[config.mk]
export PLATFORM = ihp-sg13g2
export DESIGN_NAME = register_storage_universal_shift
export DESIGN_NICKNAME = d
export VERILOG_FILES = /design/src/rtl/register_storage_pkg.sv /design/src/rtl/register_storage_burst_ctrl.sv /design/src/rtl/register_storage_universal_shift.sv
export SDC_FILE = /design/constraint.sdc
export NUM_CORES = 1
export LEC_CHECK = 0
export BUFFER_PORTS_ARGS = -buffer_cell sg13g2_buf_4
export CAP_MARGIN = 40
export CORE_MARGIN = 25
export CORE_UTILIZATION = 60
export CTS_CLUSTER_SIZE = 7
export DETAILED_ROUTE_END_ITERATION = 16
export PLACE_DENSITY_LB_ADDON = 0.08
export SLEW_MARGIN = 5
export SYNTH_ARGS = -nofsm -noshare
export SYNTH_HDL_FRONTEND = slang
export SYNTH_HIERARCHICAL = 1
export SYNTH_SLANG_ARGS = --single-unit
[constraint.sdc]
create_clock -name clk -period 1.7 [get_ports clk]
set_clock_uncertainty 0.15 [all_clocks]
set_input_delay 0.255 -clock clk [delete_from_list [all_inputs] [get_ports clk]]
set_output_delay 0.255 -clock clk [all_outputs]
set_load 0.005 [all_outputs]
[src/rtl/register_storage_pkg.sv]
// Shared encodings for the register-storage family: manual op codes,
// burst direction values and the burst controller state type.
package register_storage_pkg;

  localparam logic [1:0] MODE_HOLD = 2'b00;
  localparam logic [1:0] MODE_LOAD = 2'b01;
  localparam logic [1:0] MODE_SHL  = 2'b10;
  localparam logic [1:0] MODE_SHR  = 2'b11;

  localparam logic DIR_LEFT  = 1'b0;
  localparam logic DIR_RIGHT = 1'b1;

  typedef enum logic {
    ST_IDLE  = 1'b0,
    ST_BURST = 1'b1
  } burst_state_t;

endpackage

[src/rtl/register_storage_burst_ctrl.sv]
// Burst sequencer: accepts a start request, counts enabled shift edges,
// and reports busy / a one-cycle done pulse plus the captured shift setup.
module register_storage_burst_ctrl
  import register_storage_pkg::*;
#(
  parameter int CNT_W = 4
) (
  input  logic             clk,
  input  logic             rst_n,
  input  logic             clear,
  input  logic             enable,
  input  logic             burst_start,
  input  logic             burst_dir,
  input  logic             rotate,
  input  logic [CNT_W-1:0] burst_len,
  output logic             busy,
  output logic             burst_done,
  output logic             burst_shift,
  output logic             shift_dir,
  output logic             shift_rotate
);

  burst_state_t     state, state_next;
  logic [CNT_W-1:0] count, count_next;
  logic             done_next, dir_next, rot_next;

  always_ff @(posedge clk or negedge rst_n) begin
    if (!rst_n) begin
      state        <= ST_IDLE;
      count        <= '0;
      burst_done   <= 1'b0;
      shift_dir    <= DIR_LEFT;
      shift_rotate <= 1'b0;
    end else begin
      state        <= state_next;
      count        <= count_next;
      burst_done   <= done_next;
      shift_dir    <= dir_next;
      shift_rotate <= rot_next;
    end
  end

  // A zero-length request completes immediately without entering BURST.
  always_comb begin
    state_next = state;
    count_next = count;
    done_next  = 1'b0;
    dir_next   = shift_dir;
    rot_next   = shift_rotate;
    if (clear) begin
      state_next = ST_IDLE;
      count_next = '0;
    end else begin
      unique case (state)
        ST_IDLE: begin
          if (burst_start) begin
            if (burst_len != '0) begin
              state_next = ST_BURST;
              count_next = burst_len;
              dir_next   = burst_dir;
              rot_next   = rotate;
            end else begin
              done_next  = 1'b1;
            end
          end
        end
        ST_BURST: begin
          if (enable) begin
            count_next = count - CNT_W'(1);
            if (count == CNT_W'(1)) begin
              state_next = ST_IDLE;
              done_next  = 1'b1;
            end
          end
        end
        default: state_next = ST_IDLE;
      endcase
    end
  end

  always_comb begin
    busy        = (state == ST_BURST);
    burst_shift = (state == ST_BURST) && enable && !clear;
  end

endmodule

[src/rtl/register_storage_universal_shift.sv]
// Universal shift/storage register: hold, load, shift left/right with
// optional rotate, plus an autonomous counted burst of shifts.
module register_storage_universal_shift
  import register_storage_pkg::*;
#(
  parameter int WIDTH = 8,
  parameter int CNT_W = 4
) (
  input  logic             clk,
  input  logic             rst_n,
  input  logic             clear,
  input  logic             enable,
  input  logic [1:0]       mode,
  input  logic             rotate,
  input  logic             serial_in,
  input  logic [WIDTH-1:0] parallel_in,
  input  logic             burst_start,
  input  logic             burst_dir,
  input  logic [CNT_W-1:0] burst_len,
  output logic [WIDTH-1:0] parallel_out,
  output logic             serial_out_msb,
  output logic             serial_out_lsb,
  output logic             busy,
  output logic             burst_done
);

  logic [WIDTH-1:0] word_next;
  logic             burst_shift, shift_dir, shift_rotate;

  function automatic logic [WIDTH-1:0] shift_word(input logic [WIDTH-1:0] w,
                                                  input logic dir,
                                                  input logic rot,
                                                  input logic sin);
    logic fill;
    if (dir == DIR_RIGHT) begin
      fill = rot ? w[0] : sin;
      return {fill, w[WIDTH-1:1]};
    end else begin
      fill = rot ? w[WIDTH-1] : sin;
      return {w[WIDTH-2:0], fill};
    end
  endfunction

  register_storage_burst_ctrl #(.CNT_W(CNT_W)) u_ctrl (
    .clk          (clk),
    .rst_n        (rst_n),
    .clear        (clear),
    .enable       (enable),
    .burst_start  (burst_start),
    .burst_dir    (burst_dir),
    .rotate       (rotate),
    .burst_len    (burst_len),
    .busy         (busy),
    .burst_done   (burst_done),
    .burst_shift  (burst_shift),
    .shift_dir    (shift_dir),
    .shift_rotate (shift_rotate)
  );

  // Priority: clear, then burst activity, then manual mode. A start edge
  // (accepted or zero-length) performs no data operation.
  always_comb begin
    word_next = parallel_out;
    if (clear) begin
      word_next = '0;
    end else if (busy) begin
      if (burst_shift) word_next = shift_word(parallel_out, shift_dir, shift_rotate, serial_in);
    end else if (!burst_start && enable) begin
      unique case (mode)
        MODE_HOLD: word_next = parallel_out;
        MODE_LOAD: word_next = parallel_in;
        MODE_SHL:  word_next = shift_word(parallel_out, DIR_LEFT, rotate, serial_in);
        MODE_SHR:  word_next = shift_word(parallel_out, DIR_RIGHT, rotate, serial_in);
        default:   word_next = parallel_out;
      endcase
    end
  end

  always_ff @(posedge clk or negedge rst_n) begin
    if (!rst_n) parallel_out <= '0;
    else        parallel_out <= word_next;
  end

  assign serial_out_msb = parallel_out[WIDTH-1];
  assign serial_out_lsb = parallel_out[0];

endmodule

==> impl_results.md, run 1 <==
* Status: completed
* Routed wire length on Metal3 at between 2 and 2.5 mm
* Initial antenna violation count at 0
* Post-Syn Nets at between 150 and 200
* Max Slew Vio Count at 0
* CP Cell Sequence: buf_1 -> buf_1 -> and2_1 -> o21ai_1 -> o21ai_1
* H-tree depth at 2
* Sequential area share after synthesis at a little under a third
* GR Util Metal4 at 0%
* Arr. time, crit path at ~1.2 ns
* Fmax at between 700 and 800 MHz
* Post-route clock period utilization at around 74%
* First-pass GRT wire length at about 8.8 mm
* Synth area leaders: dfrbpq_1, mux2_1, o21ai_1
* Crit-path slowest cell: dfrbpq_1
* Post-synth top area cell: dfrbpq_1
* Clock Latency Late Sink at ~0.18 ns
* Clock share of power at 12.8%
* Filler instances at between 150 and 200
* Nets@finish at 230
* # Taps at 0
* P&R area growth vs syn at 18.1%
* Metal2 Usage GRT at 16.5%
* Max-fanout violation count at 0
* Hold buffers post-CTS at 0
* Buf/Inv on CP at 2
* Clock Tree Root: buf_2
* Slew @ Worst Pin at 0.254 ns
* Metal2 wire length at 2.74 mm
* CP top delay family: buffers and inverters
* Worst path required time at ~1.6 ns
* I/O Buffers at 33
* PwrDens at roughly 370 mW/mm^2
* Clk slew on worst S/H paths at ~0.050 ns
* Synthesis Warnings at 4
* FF+latch area at 784 sq um
* Final core utilization at roughly 76%
* Syn Inst Count at between 150 and 200
* Post-CTS setup buffer count at 0
* Leak pwr at roughly 80 nW
* Clock Path Buffers at 2
* Final Hold Fails at 0
* DRC at 0
* Die width at around 110 um
* CTS sink cnt at 16
* Proportion of layout cells with a drive suffix above 1 at approximately a fifth
* Synth Register Bits at 16
* Synthesized area at between 0.002 and 0.0025 sq mm
* Antenna-violating nets left at 0
* GRT Overall Usage at 6.20%
* Pint at slightly above 800 uW
* Gate power share at between 20% and 30%
* Area of the multi-input gates at ~0.0015 sq mm
* Starting DRC count in detailed routing at 204
* Router iterations before antenna repair at 4
* Routed via count at 1403
* Gp weighted congestion at between 0.5 and 0.6
* Slew margin rel. at between 80% and 90%
* GR Layer Usage Metal3 at ~9.2%
* Largest stage delay, worst path at ~0.24 ns
* TritonCTS clock tree: done
* WL/cell at 27.1 um
* Critical path class: reg2reg
* Die Y at about 110 um
* Initial Util at between 60% and 70%
* Post-cts sizing count at 0
* Largest net degree at the start of global routing at 9
* Vias in the first global route at 1352
* GR peak layer: Metal2
* Die ar. at around 0.013 sq mm
* Max cap viols at 0
* ANT cells at 0
* Synth Area per Inst at about 15 sq um
* Post-synth cell types at 34
* RSZ-0062 raised after global routing: false
* HP Class: in2reg
* Seq pwr share at between 50% and 60%
* Hpwl dp at between 4 and 5 mm
* Vias/cell at a little under 7
* Drt total wl at 5.58 mm
* Row Count at 16
* CP max FO at 8
* VDD IR max at 2.24 mV
* CP endpoint kind: flop
* Startpoint Class: flop
* Grt total ovfl at 0
* Final min period at 1.26 ns
* Top cell type's share of synthesized area at 31.9%
* DR WL Metal4 at 461 um
* I/O pin count at 34
* Final Setup Violations at 0
* Core Box Area at about 0.0038 sq mm
* Setup TNS at 0 ns
* Sw power at 266 uW
* Net Sw Frac at 24.8%
* Total CTS buffers at 5
[routing by layer]
metal,vias up,part of all wire [%]
Metal1,683,-
Metal2,641,49
Metal3,79,43
Metal4,0,8.3
Metal5,-,0
[per-stage QoR]
step / hold slack, ns / setup slack (ns) / instance area, sq um / instances / total power [mW]
after CTS: 0.0823 / 0.456 / 2900 / 206 / 1.08
after detailed placement: 0.179 / 0.417 / 2860 / 201 / 0.944
final: 0.0831 / 0.444 / 2900 / 206 / 1.08
after floorplan: 0.136 / 0.506 / 2460 / 167 / 0.819
after global placement: 0.164 / 0.436 / 2860 / 201 / 0.931
after global routing: 0.0725 / 0.335 / 2900 / 206 / 1.13
[worst register-to-register path, stage delays in order, from the launching register on]
cell and delay, ns:
dfrbpq_1 0.24, buf_1 0.19, buf_1 0.19, and2_1 0.20, o21ai_1 0.09, o21ai_1 0.06
[placed cells by master (no fill, tap or decap)]
cell	netlist	routed
a21oi_2	1	1
a221oi_1	4	4
nand3b_1	3	3
or3_1	2	2
a21o_1	1	1
xnor2_1	1	1
mux2_1	22	22
buf_4	2	33
buf_2	1	5
and2_1	5	5
or2_1	3	3
xor2_1	2	2
buf_1	5	12
nand4_1	7	7
nand3_1	8	8
a21oi_1	4	4
dfrbpq_1	16	16
nor4_1	5	5
inv_2	1	1
nor2_1	12	12
a21o_2	1	1
nor3_1	1	1
nor2b_2	1	1
nand2_1	14	14
inv_1	7	7
nand2_2	1	1
nand2b_1	11	11
o21ai_1	17	17
a22oi_1	2	2
and4_1	1	1
or4_1	1	1
nor2b_1	2	2
[path summary, 6_finish.rpt]
| kind | slack (ns) | end | start | cells after the start |
|---|---|---|---|---|
| worst max register to register | 0.44 | parallel_out[2] | u_ctrl/busy | 5 |
| worst min-delay path | 0.08 | parallel_out[0] | clear | 2 |
| min in group asynchronous | 0.13 | parallel_out[6] | rst_n | 1 |
| worst min register to register | 0.20 | u_ctrl/count[3] | u_ctrl/count[3] | 2 |
| max in group asynchronous | 0.95 | u_ctrl/busy | rst_n | 2 |
| worst max-delay path | 0.44 | parallel_out[2] | u_ctrl/busy | 5 |
[cells in the mapped netlist]
| cell type | number |
|---|---|
| a21oi_1 | 4 |
| nor2b_2 | 1 |
| buf_16 | 1 |
| dfrbpq_1 | 16 |
| mux2_1 | 22 |
| a21oi_2 | 1 |
| nand3_1 | 8 |
| buf_1 | 5 |
| buf_2 | 1 |
| nand2_1 | 14 |
| nand3b_1 | 3 |
| or3_1 | 2 |
| a22oi_1 | 2 |
| nor3_1 | 1 |
| or2_1 | 3 |
| inv_2 | 1 |
| xor2_1 | 2 |
| a21o_1 | 1 |
| buf_4 | 2 |
| nor2_1 | 12 |
| or4_1 | 1 |
| nand2_2 | 1 |
| nor2b_1 | 2 |
| inv_1 | 7 |
| buf_8 | 2 |
| xnor2_1 | 1 |
| a21o_2 | 1 |
| and2_1 | 5 |
| o21ai_1 | 17 |
| nor4_1 | 5 |
| nand2b_1 | 11 |
| nand4_1 | 7 |
| and4_1 | 1 |
| a221oi_1 | 4 |
[power by group through the flow]
stage | clock, mW | combinational, mW | sequential (mW)
floorplan | 0 | 0.202 | 0.617
global placement | 0 | 0.297 | 0.634
detailed placement | 0 | 0.307 | 0.637
CTS | 0.139 | 0.309 | 0.630
global route | 0.157 | 0.338 | 0.639
finish | 0.138 | 0.308 | 0.630
[logic make-up (layout without fill, tap and decap cells)]
group                  Yosys count  count (layout)  share of synthesized area, %
buffers and inverters           19              58                          8.63
AO/OA/AOI/OAI                   30              30                          12.7
XOR/XNOR                         3               3                          1.77
AND/OR/NAND/NOR                 77              77                          28.8
multiplexers                    22              22                          16.2
flip-flops                      16              16                          31.9
[layout make-up]
class / count / share of cell area, %
inverter: 8 / 1.56
timing repair buffer: 45 / 19.5
sequential: 16 / 27.0
clock buffer: 5 / 1.56
multi-input combinational: 132 / 50.4
[sequential cells by signal, indices dropped and copies added, names as in the netlist]
register	cells
parallel_out	8
u_ctrl/burst_done	1
u_ctrl/busy	1
u_ctrl/count	4
u_ctrl/shift_dir	1
u_ctrl/shift_rotate	1
No activity file was read; power rests on OpenSTA's default activity.
==> inputs of run 2 (changes only) <==
Settings changed: CORE_UTILIZATION 60 to 56.
Clock period 1.7 ns to 1.3 ns, I/O delays scaled along.
==> run 2 against run 1 <==
Compared with the run above:
- largest power group unchanged
- cell count rose by 3.9%
- critical path type unchanged
- utilization fell by 5.6 points
- hold slack got worse by 0.042 ns
==> impl_results.md, run 2 (synthesis results as in run 1) <==
* Status: completed
* Arr. time, crit path at 1.09 ns (-0.07 ns)
* Core Box Area at 0.00423 sq mm (+10%)
* Leak pwr at 98.6 nW (+24%)
* Vias in the first global route at 1377 (+1.8%)
* Max-fanout violation count at 0 (unchanged)
* Max FFs per register at 8 (unchanged)
* Buf/Inv on CP at 3 (+1)
* Crit path depth at 6 (+1)
* Critical path class: reg2reg
* Reg2reg path depth at 6 (+1)
* Post-route clock period utilization at 91.9% (+18 points)
* Nets@finish at 238 (+3.5%)
* RSZ-0062 raised after global routing: false
* Final min period at 1.20 ns (-0.0611 ns)
* Row Count at 17 (+1)
* WHS at 0.0408 ns (-0.0423 ns)
* CP top delay family: buffers and inverters
* TritonCTS clock tree: done
* Total CTS buffers at 5 (unchanged)
* DP Worst Slack at 0.118 ns (-0.299 ns)
* P&R area growth vs syn at 20.7%
* # Taps at 0 (unchanged)
* VDD IR max at 8.90 mV (+300%)
* Hpwl dp at 4.51 mm (-1.5%)
* Placed cells at 209 (+4.0%)
* WL/cell at 26.1 um (-3.5%)
* Die Y at 116 um (+2.0%)
* Setup TNS at 0 ns (unchanged)
* Gp weighted congestion at 0.490 (-3.4%)
* Slew margin rel. at 90.2% (+0.27 points)
* Largest stage delay, worst path at 0.19 ns (-0.05 ns)
* Initial Util at 58.2% (-6.0 points)
* DR WL Metal4 at 369 um (-20%)
* Biggest register: parallel_out
* RR Endpoint: parallel_out[0]
* Largest net degree at the start of global routing at 9 (unchanged)
* Final Hold Fails at 0 (unchanged)
* CP Cell Sequence: buf_2 -> buf_2 -> buf_1 -> and2_1 -> a21oi_1 -> a221oi_1
* Routed wire length on Metal3 at 2.33 mm (-2.3%)
* H-tree depth at 2 (unchanged)
* Critical Path Source: u_ctrl/busy
* Vias/cell at 6.50 (-4.5%)
* Post-CTS setup buffer count at 0 (unchanged)
* Most frequent cells in the layout: buf_4, mux2_1, o21ai_1, buf_1, dfrbpq_1
* Drt total wl at 5.59 mm (+0.29%)
* First-pass GRT wire length at 9.04 mm (+2.6%)
* Most Frequent Cell on Critical Path: buf_2
* Reg2Reg Setup Slack at 0.10 ns (-0.34 ns)
* CP max FO at 8 (unchanged)
* Max Slew Vio Count at 0 (unchanged)
* Clk slew on worst S/H paths at 0.05 ns (about the same)
* Post-cts sizing count at 0 (unchanged)
* Worst R2R Start: u_ctrl/busy
* I/O Buffers at 33 (unchanged)
* HP Class: in2reg
* Clock Path Buffers at 2 (unchanged)
* Clock Tree Root: buf_2
* Hold buffers post-CTS at 0 (unchanged)
* Initial antenna violation count at 0 (unchanged)
* Proportion of layout cells with a drive suffix above 1 at 21.5% (+0.62 points)
* Worst path required time at 1.20 ns (-0.40 ns)
* CTS sink cnt at 16 (unchanged)
* Most common cell after layout, fill and taps aside: buf_4
* CP endpoint kind: flop
* Grt total ovfl at 0 (unchanged)
* Router iterations before antenna repair at 4 (unchanged)
* Fmax at 837 MHz (+5.1%)
* I/O pin count at 34 (unchanged)
* Final core utilization at 70.2% (-5.6 points)
* PwrDens at 479 mW/mm^2 (+29%)
* Metal2 wire length at 2.90 mm (+6.0%)
* Worst setup margin at 0.105 ns (-0.339 ns)
* Slew @ Worst Pin at 0.247 ns (-0.00677 ns)
* Routed via count at 1392 (-0.78%)
* Crit-path slowest cell: dfrbpq_1
* Starting DRC count in detailed routing at 120 (-41%)
* ANT cells at 0 (unchanged)
* Die ar. at 0.0135 sq mm (+4.0%)
* Filler instances at 207 (+22%)
* Startpoint Class: flop
* Top flop regs: parallel_out (8), u_ctrl/count (4)
* GRT Overall Usage at 5.84% (-0.36 points)
* CP endpoint: parallel_out[0]
* Clock Latency Late Sink at 0.19 ns (about the same)
* Max cap viols at 0 (unchanged)
* Final Setup Violations at 0 (unchanged)
* Final cell count without fillers at 214 (+3.9%)
* Antenna-violating nets left at 0 (unchanged)
* Die width at 116 um (+2.0%)
* DRC at 0 (unchanged)
[run 2: cell types whose count changed in the layout (fill, tap and decap cells not counted)]
cell / before / now
buf_1: 12 / 17
buf_2: 5 / 8
[run 2: per-layer routing]
layer / vias to the layer above / global-route usage (%) / part of all wire, %
Metal2: 620 / 15.2 / 52
Metal4: 0 / 0.338 / 6.6
Metal5: - / 0 / 0
Metal3: 73 / 8.61 / 42
Metal1: 699 / - / -
[run 2: through the flow]
stage	power (mW)	cell area [sq um]
after global routing	1.50	2970
after detailed placement	1.24	2920
after floorplan	1.07	2460
final	1.42	2970
after global placement	1.23	2920
after CTS	1.42	2970
[run 2: cell type report]
| cell class | instances | area (sq um) | share of cell area, % |
|---|---|---|---|
| Clock buffer | 5 | 45.4 | 1.53 |
| Inverter | 8 | 45.4 | 1.53 |
| Multi-Input combinational cell | 132 | 1460 | 49.3 |
| Sequential cell | 16 | 784 | 26.4 |
| Timing Repair Buffer | 53 | 630 | 21.2 |
[run 2: where the power goes]
part,switching [mW],internal [mW]
Sequential,0.0706,0.750
Combinational,0.175,0.238
Clock,0.112,0.0761
Total,0.357,1.06
[run 2: worst min path at each step]
stage                       end            start  slack, ns  cells after the start
2_1_floorplan   u_ctrl/count[1]            clear        0.1                      1
5_1_grt         u_ctrl/count[0]            rst_n       0.03                      1
4_1_cts        u_ctrl/shift_dir        burst_dir       0.04                      2
3_3_place_gp    u_ctrl/count[2]  u_ctrl/count[2]       0.16                      2
3_5_place_dp    u_ctrl/count[2]  u_ctrl/count[2]       0.17                      2
6_report       u_ctrl/shift_dir        burst_dir       0.04                      2
[run 2: worst register-to-register path: cells and delay by family (launching register included)]
| kind | cells | stage delay, ns |
|---|---|---|
| AO/OA/AOI/OAI | 2 | 0.21 |
| buffers and inverters | 3 | 0.40 |
| AND/OR/NAND/NOR | 1 | 0.11 |
| flip-flops | 1 | 0.19 |
==> inputs of run 3 (changes only) <==
Settings changed: CORE_MARGIN 25 to unset.
==> run 3 against run 2 <==
Compared with the run above:
- first-iteration DRC count grew 0.83%
- wire length shrank 7.9%
- sequential share of layout area grew 0.16 points
- utilization shrank 0.43 points
- combinational power is essentially flat
- critical endpoint is now parallel_out[3]
==> impl_results.md, run 3 (synthesis results as in run 1) <==
* Buf/Inv on CP at 3 (unchanged)
* Slew margin rel. at 90.9% (+0.78 points)
* Area of the multi-input gates at 0.00146 sq mm (unchanged)
* Area after DPL at 0.00290 sq mm (-0.62%)
* Largest stage delay, worst path at 0.19 ns (about the same)
* CP endpoint kind: flop
* Hpwl dp at 4.11 mm (-8.8%)
* Crit-path slowest cell: dfrbpq_1
* Gp weighted congestion at 0.510 (+4.2%)
* Most common cell after layout, fill and taps aside: buf_4
* Max FFs per register at 8 (unchanged)
* Router iterations before antenna repair at 4 (unchanged)
* Biggest register: parallel_out
* Post-route clock period utilization at 88.7% (-3.2 points)
* HP Class: in2async
* Fmax at 867 MHz (+3.6%)
* Final Cell Area at 0.00295 sq mm (-0.61%)
* Metal2 wire length at 2.64 mm (-9.0%)
* Worst R2R Start: u_ctrl/busy
* Final min period at 1.15 ns (-0.0419 ns)
* Clock Path Buffers at 2 (unchanged)
* Setup TNS at 0 ns (unchanged)
* CP Cell Sequence: buf_1 -> buf_1 -> buf_1 -> nand3_1 -> nand4_1 -> o21ai_1
* Grt total ovfl at 0 (unchanged)
* Die width at 101 um (-13%)
* Starting DRC count in detailed routing at 121 (+0.83%)
* H-tree depth at 2 (unchanged)
* Max-fanout violation count at 0 (unchanged)
* Leak pwr at 93.6 nW (-5.1%)
* Total CTS buffers at 5 (unchanged)
* Largest net degree at the start of global routing at 9 (unchanged)
* DR WL Metal4 at 289 um (-22%)
* PwrDens at 478 mW/mm^2 (-0.12%)
* Nets@finish at 235 (-1.3%)
* Die ar. at 0.0103 sq mm (-24%)
* Arr. time, crit path at 1.06 ns (-0.03 ns)
* Hold buffers post-CTS at 0 (unchanged)
* Final Power at 1.41 mW (-0.73%)
* Routed via count at 1386 (-0.43%)
* VDD IR max at 3.29 mV (-63%)
* Final Setup Violations at 0 (unchanged)
* Clock Tree Root: buf_2
* I/O Buffers at 33 (unchanged)
* Row Count at 17 (unchanged)
* I/O pin count at 34 (unchanged)
* Slew @ Worst Pin at 0.227 ns (-0.0196 ns)
* First-pass GRT wire length at 8.65 mm (-4.3%)
* Worst path required time at 1.21 ns (about the same)
* CTS sink cnt at 16 (unchanged)
* Filler instances at 232 (+12%)
* GRT Overall Usage at 7.37% (+1.5 points)
* ANT cells at 0 (unchanged)
* Vias/cell at 6.57 (+0.98%)
* P&R area growth vs syn at 19.9%
* Max cap viols at 0 (unchanged)
* Most Frequent Cell on Critical Path: buf_1
* Antenna-violating nets left at 0 (unchanged)
* CP top delay family: buffers and inverters
* Clk slew on worst S/H paths at 0.05 ns (about the same)
* Initial Util at 58.2% (unchanged)
* # Taps at 0 (unchanged)
* RSZ-0062 raised after global routing: false
* FF+latch area at 784 sq um (unchanged)
* Proportion of layout cells with a drive suffix above 1 at 21.3% (-0.17 points)
* Max Slew Vio Count at 0 (unchanged)
* Clock Latency Late Sink at 0.19 ns (about the same)
* WL/cell at 24.4 um (-6.6%)
* Routed wire length on Metal3 at 2.22 mm (-4.4%)
* Most frequent cells in the layout: buf_4, mux2_1, o21ai_1
* Core Box Area at 0.00423 sq mm (unchanged)
* Post-CTS setup buffer count at 0 (unchanged)
* Vias in the first global route at 1366 (-0.80%)
* TritonCTS clock tree: done
* Drt total wl at 5.15 mm (-7.9%)
* Final Hold Fails at 0 (unchanged)
* Startpoint Class: flop
* Critical path class: reg2reg
* Reg2Reg Setup Slack at 0.15 ns (+0.04 ns)
* Post-cts sizing count at 0 (unchanged)
* Critical Path Source: u_ctrl/busy
* DRC at 0 (unchanged)
* CP max FO at 7 (-1)
* Initial antenna violation count at 0 (unchanged)
* Die Y at 101 um (-13%)
* Top flop regs: parallel_out (8), u_ctrl/count (4)
* Status: completed
run 3: through the flow:
step | cells | hold WS (ns) | worst slack (ns) | util (%)
after floorplan | 167 | 0.0977 | 0.106 | -
after global placement | 206 | 0.160 | 0.140 | 68.7
after detailed placement | 206 | 0.164 | 0.0954 | 68.7
after CTS | 211 | 0.0452 | 0.151 | 69.8
after global routing | 211 | 0.0222 | 0.0560 | 69.8
final | 211 | 0.0544 | 0.147 | 69.8
run 3: area by class of cell:
type | instances | area share [%]
clock buffer | 5 | 1.54
inverter | 8 | 1.54
multi-input combinational | 132 | 49.6
sequential | 16 | 26.6
timing repair buffer | 50 | 20.7
run 3: power breakdown:
group	switching, mW	internal, mW
sequential	0.0681	0.750
clock	0.106	0.0760
combinational	0.174	0.236
total	0.348	1.06
run 3: path summary, 6_finish.rpt:
check                              endpoint  depth (start not counted)
min                         u_ctrl/count[3]                          1
min reg2reg                 u_ctrl/count[2]                          2
max in group asynchronous   parallel_out[0]                          2
max reg2reg                 parallel_out[3]                          6
max                         parallel_out[3]                          6
min in group clk           u_ctrl/shift_dir                          2
run 3: routing by layer:
layer	track usage [%]	vias up	part of all wire (%)
Metal1	-	693	-
Metal2	20.5	626	51
Metal3	10.4	67	43
Metal4	0	0	5.6
Metal5	0	-	0
